[src/rtl/uniq_track_arbiter.sv]
// Round-robin arbiter sharing one unique-value tracker among requesters.
// Issues one value per cycle, returns tagged hit/miss, sequences flushes.
module uniq_track_arbiter #(
    parameter int DATA_W  = 8,
    parameter int N_REQ   = 4,
    parameter int DEPTH   = 4,
    parameter int TRK_LAT = 2,
    parameter int CLR_CYC = 2,
    localparam int ID_W   = $clog2(N_REQ)
) (
    input  logic                    clk_in,
    input  logic                    reset_in,
    input  logic [N_REQ-1:0]        req_valid_in,
    input  logic [N_REQ*DATA_W-1:0] req_data_in,
    output logic [N_REQ-1:0]        req_ready_out,
    input  logic                    flush_in,
    output logic                    trk_valid_out,
    output logic [DATA_W-1:0]       trk_data_out,
    output logic                    trk_clear_out,
    input  logic [DEPTH*DATA_W-1:0] trk_entry_in,
    input  logic [DEPTH-1:0]        trk_entry_valid_in,
    output logic                    rsp_valid_out,
    output logic [ID_W-1:0]         rsp_id_out,
    output logic                    rsp_hit_out,
    output logic                    busy_out
);

    localparam int CW = $clog2(CLR_CYC + 1);
    localparam logic [CW-1:0] CLR_LAST = CW'(CLR_CYC - 1);

    typedef enum logic [1:0] {RUN, DRAIN, CLEAR} state_t;

    state_t             state;
    logic [CW-1:0]      clr_cnt;
    logic [ID_W-1:0]    ptr;
    logic [ID_W:0]      idx;
    logic [ID_W-1:0]    win;
    logic [ID_W-1:0]    nxt_ptr;
    logic               found;
    logic               grant_en;
    logic               xfer;
    logic               hit;
    logic               inflight;
    logic [DATA_W-1:0]  win_data;
    logic [TRK_LAT-1:0] pv;
    logic [ID_W-1:0]    pid  [TRK_LAT];
    logic [DATA_W-1:0]  pdat [TRK_LAT];

    // First valid requester at or after ptr, wrapping modulo N_REQ.
    always_comb begin
        found = 1'b0;
        win   = '0;
        idx   = '0;
        for (int i = 0; i < N_REQ; i++) begin
            idx = {1'b0, ptr} + (ID_W+1)'(i);
            if (idx >= (ID_W+1)'(N_REQ))
                idx = idx - (ID_W+1)'(N_REQ);
            if (!found && req_valid_in[idx[ID_W-1:0]]) begin
                found = 1'b1;
                win   = idx[ID_W-1:0];
            end
        end
    end

    assign grant_en = reset_in && (state == RUN) && !flush_in;
    assign xfer     = grant_en && found;
    assign win_data = req_data_in[win*DATA_W +: DATA_W];
    assign nxt_ptr  = (win == ID_W'(N_REQ - 1)) ? '0 : win + 1'b1;
    assign inflight = |pv;
    assign busy_out = (state != RUN);

    always_comb begin
        req_ready_out = '0;
        if (xfer)
            req_ready_out[win] = 1'b1;
    end

    always_comb begin
        hit = 1'b0;
        for (int k = 0; k < DEPTH; k++)
            if (trk_entry_valid_in[k] &&
                trk_entry_in[k*DATA_W +: DATA_W] == pdat[TRK_LAT-1])
                hit = 1'b1;
    end

    always_ff @(posedge clk_in or negedge reset_in) begin
        if (!reset_in) begin
            ptr           <= '0;
            trk_valid_out <= 1'b0;
            trk_data_out  <= '0;
            pv            <= '0;
            rsp_valid_out <= 1'b0;
            rsp_id_out    <= '0;
            rsp_hit_out   <= 1'b0;
            for (int i = 0; i < TRK_LAT; i++) begin
                pid[i]  <= '0;
                pdat[i] <= '0;
            end
        end else begin
            trk_valid_out <= xfer;
            if (xfer) begin
                ptr          <= nxt_ptr;
                trk_data_out <= win_data;
            end
            pv[0]   <= xfer;
            pid[0]  <= win;
            pdat[0] <= win_data;
            for (int i = 1; i < TRK_LAT; i++) begin
                pv[i]   <= pv[i-1];
                pid[i]  <= pid[i-1];
                pdat[i] <= pdat[i-1];
            end
            rsp_valid_out <= pv[TRK_LAT-1];
            rsp_id_out    <= pid[TRK_LAT-1];
            rsp_hit_out   <= pv[TRK_LAT-1] && hit;
        end
    end

    always_ff @(posedge clk_in or negedge reset_in) begin
        if (!reset_in) begin
            state         <= RUN;
            clr_cnt       <= '0;
            trk_clear_out <= 1'b0;
        end else begin
            case (state)
                RUN: begin
                    if (flush_in)
                        state <= DRAIN;
                end
                DRAIN: begin
                    if (!inflight) begin
                        state         <= CLEAR;
                        trk_clear_out <= 1'b1;
                        clr_cnt       <= '0;
                    end
                end
                CLEAR: begin
                    if (clr_cnt == CLR_LAST) begin
                        state         <= RUN;
                        trk_clear_out <= 1'b0;
                    end else begin
                        clr_cnt <= clr_cnt + 1'b1;
                    end
                end
                default: begin
                    state         <= RUN;
                    trk_clear_out <= 1'b0;
                end
            endcase
        end
    end

endmodule
[config.mk]
export PLATFORM = asap7
export DESIGN_NAME = uniq_track_arbiter
export DESIGN_NICKNAME = d
export VERILOG_FILES = /design/src/rtl/uniq_track_arbiter.sv
export SDC_FILE = /design/constraint.sdc
export NUM_CORES = 1
export LEC_CHECK = 0
export BUFFER_PORTS_ARGS = -buffer_cell BUFx2_ASAP7_75t_R
export CAP_MARGIN = 25
export CORE_UTILIZATION = 56
export CORNER = WC
export DETAILED_ROUTE_END_ITERATION = 12
export PLACE_DENSITY = 0.87
export SLEW_MARGIN = 20
export SYNTH_ARGS = -nofsm -noshare
export SYNTH_HDL_FRONTEND = slang
export SYNTH_SLANG_ARGS = --single-unit
[constraint.sdc]
# times in ps, capacitances in fF
create_clock -name clk_in -period 1325 [get_ports clk_in]
set_clock_uncertainty 5 [all_clocks]
set_input_delay 198.75 -clock clk_in [delete_from_list [all_inputs] [get_ports clk_in]]
set_output_delay 198.75 -clock clk_in [all_outputs]
set_load 2 [all_outputs]
==> results of run 1 <==
-- power by group --
part	internal, mW	switching (mW)	total [mW]	leakage [nW]
Clock	0.00944	0.00836	0.0178	15.6
Sequential	0.0466	0.0105	0.0571	97.8
Combinational	0.0420	0.0313	0.0736	302
Total	0.0980	0.0501	0.149	415
-- critical path: stages --
cell     delay, ps
BUFx2           35
AND3x1          30
AO221x1         94
OR3x1          100
INVx2           37
AND3x1          42
BUFx2           33
-- kinds of logic (layout without fill, tap and decap cells) --
family,count (synthesis),after routing
AOI/OAI and AO/OA,83,83
xor gates and xnor gates,26,26
buffers and inverters,59,146
DFF,41,41
other,1,41
and+or+nand+nor,37,37
-- per-layer routing --
layer	up-vias	GRT usage [%]	share of wire (%)
M1	1071	-	-
M4	22	4.06	16
M3	182	18.5	47
M5	0	2.96	3.0
M7	-	0	0
M2	1405	19.7	34
M6	0	0	0
-- cell type report --
type / count / area (µm²) / area share (%)
multi-input combinational: 146 / 18.0 / 38.5
sequential: 41 / 15.5 / 33.3
timing repair buffer: 94 / 6.85 / 14.7
inverter: 44 / 1.94 / 4.15
tie: 41 / 1.79 / 3.84
tap: 58 / 1.69 / 3.62
clock buffer: 8 / 0.919 / 1.97
-- worst paths after layout --
path / start / to / slack, ps
max: req_valid_in[0] / req_ready_out[2] / 549
min: pdat[9] / pdat[1] / 56
max reg2reg: ptr[1] / trk_data_out[5] / 751
min reg2reg: pdat[9] / pdat[1] / 56
max in group asynchronous: reset_in / pid[0] / 1041
min in group asynchronous: reset_in / state[0] / 122
-- per-stage QoR --
stage               power (mW)  worst slack, ps  cell area, µm²  instances  hold slack (ps)
finish                   0.149              549            46.7        432             56.1
global route             0.154              539            46.7        432             57.9
CTS                      0.149              550            46.7        432             55.0
detailed placement       0.132              550            45.8        424             62.7
global placement         0.131              558            45.8        424             62.2
floorplan                0.120              684            38.5        287             62.2
-- placed cells by master, fill, tap and decap left out, drive strengths merged, types with 4 or more instances in the layout --
cell type / netlist / routed
INV: 44 / 44
TIEHI: 1 / 41
OR2: 8 / 8
AO21: 23 / 23
AND3: 7 / 7
BUF: 15 / 102
OAI21: 4 / 4
OR3: 4 / 4
OA21: 11 / 11
OR5: 4 / 4
OA31: 8 / 8
DFFASRHQN: 41 / 41
OA211: 21 / 21
XNOR2: 26 / 26
NAND2: 4 / 4
OA222: 8 / 8
OR4: 4 / 4
-- state kept, by name, summed over array words and instances, names as in the netlist --
name,cells
rsp_id_out,2
trk_data_out,8
pid,4
rsp_hit_out,1
pdat,16
state,2
rsp_valid_out,1
ptr,2
trk_clear_out,1
clr_cnt,2
pv,2
==> results.toml, run 1 <==
[synth]
ys_seq_elements = 41
ys_seq_area_share_pct = 42.3
async_flop_share_pct = 100
synth_top_cell_by_area = "DFFASRHQNx1"
synth_xor_area_share_pct = 11.4
yosys.area_share.simple_pct = 9.40
post_synth_fa_ha_maj_area_fraction_pct = 0
synth_compound_area_share_pct = 28.2
ys_top_cells_by_count = "INVx1 (43), DFFASRHQNx1 (41), XNOR2x2 (25), AO21x1 (23), OA211x2 (21)"
yosysWarnings = 1
yosys.area.top_type_share_pct = 42.3
synth_area_um2 = 36.8
synth_most_common_cell = "INVx1"
synth_cell_types = 28
postSynthCellCount = 247
avgSynthCellArea_um2 = 0.149
synth_comb_area_leader = "compound AO/OA/AOI/OAI gates"
yosys_most_used_dff = "DFFASRHQNx1"
yosys-top-cells-area = "DFFASRHQNx1 (42%), XNOR2x2 (11%), OA211x2 (6.7%)"

[routing]
initialDrtViolationCount = 61
vias = 2680
wl_m3_um = 340
via_per_inst = 6.20
drc_errors = 0
m4_length_um = 114
drtAntennaViolNets = 0
dr.pass1.iters = 4
wire_per_inst_um = 1.68
detail_route.wirelength_um = 725
m2_length_um = 247

[clock_tree]
cts_hold_buf = 0
clk_pin_slew_worst_paths_ps = 52
postCtsSetupBuffers = 0
clock_latency_ps = 78
clockBufferDepth = 2
htreeDepth = 2
ctsResizeCount = 0
cts.sinks = 41
cts_tree = "done"
cts_root_buffer = "BUFx2"
cts_buffers = 5

[floorplan]
die_h_um = 10.1
io-pin-count = 94
dieArea_um2 = 102
dieWidth_um = 10.1
design.core.area_um2 = 63.0
std_cell_rows = 29
start_util_pct = 58.4

[setup_path]
ff2ff_path_depth = 5
cp.required_ps = 1121
critical_path_class = "in2out"
arrival_ps = 572
cp-end-kind = "output pin"
cp-start-kind = "input port"
path_max_fanout = 11

[final_layout]
layout-drive-gt1-share_pct = 49.5
utilization_pct = 74.2
diodes = 0
filler_cell_count = 326
nets = 448
area_growth_syn_to_layout_pct = 27.1

[min_path]
hold_path_class = "reg2reg"
whs_path_depth = 1

[power]
p_leak_nw = 415
p_per_area_nw_per_um2 = 3180
ir_worst_vdd_uv = 817

[global_route]
grt_pass1_wl_um = 1190
grtUsageTotal_pct = 9.21
grt_pass1_vias = 2605
grt_max_degree = 23
grt_overflow = 0

[sta]
setup_viol = 0
worst_pin_slew_ps = 210
post-route-period-util_pct = 58.5
relSlewSlack_pct = 34.4
tns_ps = 0
period_minus_slack_ps = 776
final-hold-violation-count = 0
slew_viol_final = 0
rsz0062_at_grt = "false"
max_freq_mhz = 1290

[flow_run]
drv_cap = 0

[place]
io_buffers = 93
gp_congestion = 0.534
place_hpwl_um = 630

[run_status]
outcome = "complete, no violations"
Power figures use the tool's default switching activity.
==> inputs of run 2 (changes only) <==
--- a/config.mk
+++ b/config.mk
@@ -7,10 +7,10 @@
 export LEC_CHECK = 0
 export BUFFER_PORTS_ARGS = -buffer_cell BUFx2_ASAP7_75t_R
 export CAP_MARGIN = 25
-export CORE_UTILIZATION = 56
+export CORE_UTILIZATION = 52
 export CORNER = WC
 export DETAILED_ROUTE_END_ITERATION = 12
-export PLACE_DENSITY = 0.87
+export PLACE_DENSITY = 0.82
 export SLEW_MARGIN = 20
 export SYNTH_ARGS = -nofsm -noshare
 export SYNTH_HDL_FRONTEND = slang
==> constraint.sdc (replaced) <==
# times in ps, capacitances in fF
create_clock -name clk_in -period 780 [get_ports clk_in]
set_clock_uncertainty 5 [all_clocks]
set_input_delay 117 -clock clk_in [delete_from_list [all_inputs] [get_ports clk_in]]
set_output_delay 117 -clock clk_in [all_outputs]
set_load 2 [all_outputs]
==> run 2 against run 1 <==
- utilization fell by 5.7 points
- clock power grew 23%
- combinational power is 70% higher
- design area decreased by 0.59%
- global-route usage shrank 0.90 points
- flip-flop and latch count unchanged
- critical path type is now reg2out
- critical endpoint is now req_ready_out[3]
==> results.toml, run 2 (same netlist as run 1, synthesis figures left out) <==
[power]
p_leak_nw = 407
p_total_uw = 244
clkPwrFrac_pct = 9.0
p_comb_share_pct = 51.2
p_int_uw = 158
ir_worst_vdd_uv = 1170
p_per_area_nw_per_um2 = 5240
swShare_pct = 34.8
p_switching_uw = 84.7
pwr-share-seq_pct = 39.8

[setup_path]
path_max_fanout = 11
ff2ff_path_depth = 5
cp-end-kind = "output pin"
cp-start-kind = "flip-flop"
worst-r2r-setup-slack_ps = 196
cp.required_ps = 658
critical_path_class = "reg2out"
arrival_ps = 549
r2r_start = "ptr[1]"
rr_endpoint = "trk_data_out[1]"

[clock_tree]
postCtsSetupBuffers = 0
cts_tree = "done"
clk_pin_slew_worst_paths_ps = 52
cts_root_buffer = "BUFx2"
htreeDepth = 2
cts.sinks = 41
clockBufferDepth = 2
ctsResizeCount = 0
cts_buffers = 5
clock_latency_ps = 77
cts_hold_buf = 0

[global_route]
grt_pass1_wl_um = 1190
grt_pass1_vias = 2556
grt_overflow = 0
grtUsageTotal_pct = 8.31
grt_max_degree = 24

[floorplan]
start_util_pct = 54.2
std_cell_rows = 30
io-pin-count = 94
dieWidth_um = 10.4
die_h_um = 10.4
design.core.area_um2 = 67.8
dieArea_um2 = 108

[place]
post-place-ws_ps = 170
io_buffers = 93
gp_congestion = 0.544
place_hpwl_um = 626

[routing]
detail_route.wirelength_um = 735
drtAntennaViolNets = 0
dr.pass1.iters = 4
vias = 2769
initialDrtViolationCount = 87
via_per_inst = 6.38
drc_errors = 0
wire_per_inst_um = 1.69

[final_layout]
filler_cell_count = 381
reg_top3 = "pdat (16), trk_data_out (8), pid (4)"
nets = 448
diodes = 0
area_growth_syn_to_layout_pct = 26.4
utilization_pct = 68.5
final_cell_mix = "BUFx2 (102), INVx1 (43), DFFASRHQNx1 (41), TIEHIx1 (41), XNOR2x2 (25)"
layout_commonest_cell = "BUFx2"
regMostFlops = "pdat"
layout-drive-gt1-share_pct = 49.5
largest_register_ffs = 16

[sta]
final-hold-violation-count = 0
max_freq_mhz = 1490
slew_viol_final = 0
relSlewSlack_pct = 31.8
setup_viol = 0
period_minus_slack_ps = 671
post-route-period-util_pct = 86.1
holdWs_ps = 39.7
rsz0062_at_grt = "false"
worst_pin_slew_ps = 218
setup_ws_ps = 109
tns_ps = 0

[min_path]
hold_path_class = "in2async"

[flow_run]
drv_cap = 0

[run_status]
outcome = "complete, no violations"
[run 2: through the flow]
| step | area, µm² | cells |
|---|---|---|
| floorplan | 38.5 | 287 |
| global placement | 45.9 | 426 |
| detailed placement | 45.9 | 426 |
| CTS | 46.5 | 434 |
| global route | 46.5 | 434 |
| finish | 46.5 | 434 |
[run 2: layer usage]
layer | GRT usage [%] | vias to the layer above | wire (µm)
M1 | - | 1072 | -
M5 | 2.50 | 0 | 19
M7 | 0 | - | 0
M2 | 19.6 | 1463 | 284
M4 | 3.25 | 21 | 91
M3 | 15.6 | 213 | 339
M6 | 0 | 0 | 0
[run 2: how the worst max path moves through the flow]
stage                          startpoint                to  slack [ps]
final                              ptr[0]  req_ready_out[3]         109
after global routing               ptr[1]  req_ready_out[2]          89
after CTS                          ptr[0]  req_ready_out[2]         108
after detailed placement  req_valid_in[0]  req_ready_out[2]         170
after global placement    req_valid_in[0]  req_ready_out[3]         175
after floorplan                    ptr[1]  req_ready_out[0]         295
[run 2: worst max-delay path, cell delays in order (launching register included)]
cell,delay [ps]
DFFASRHQNx1,127
AND3x1,39
AO221x1,93
OR3x1,99
INVx2,36
AND3x1,42
BUFx2,33
[run 2: power by group through the flow]
stage / Sequential [mW] / Clock [mW] / Combinational (mW)
finish: 0.0970 / 0.0219 / 0.125
detailed placement: 0.0989 / 0 / 0.125
CTS: 0.0972 / 0.0223 / 0.125
global route: 0.0989 / 0.0236 / 0.130
global placement: 0.0983 / 0 / 0.123
floorplan: 0.0937 / 0 / 0.110
[run 2: final cells by class]
class,count,area (µm²),area share [%]
tie cells,41,1.79,3.86
well taps,60,1.75,3.77
multi-input cells,146,18.0,38.8
repair buffers,94,6.85,14.7
clock buffers,8,0.583,1.26
flip-flops and latches,41,15.5,33.4
inverters,44,1.94,4.17
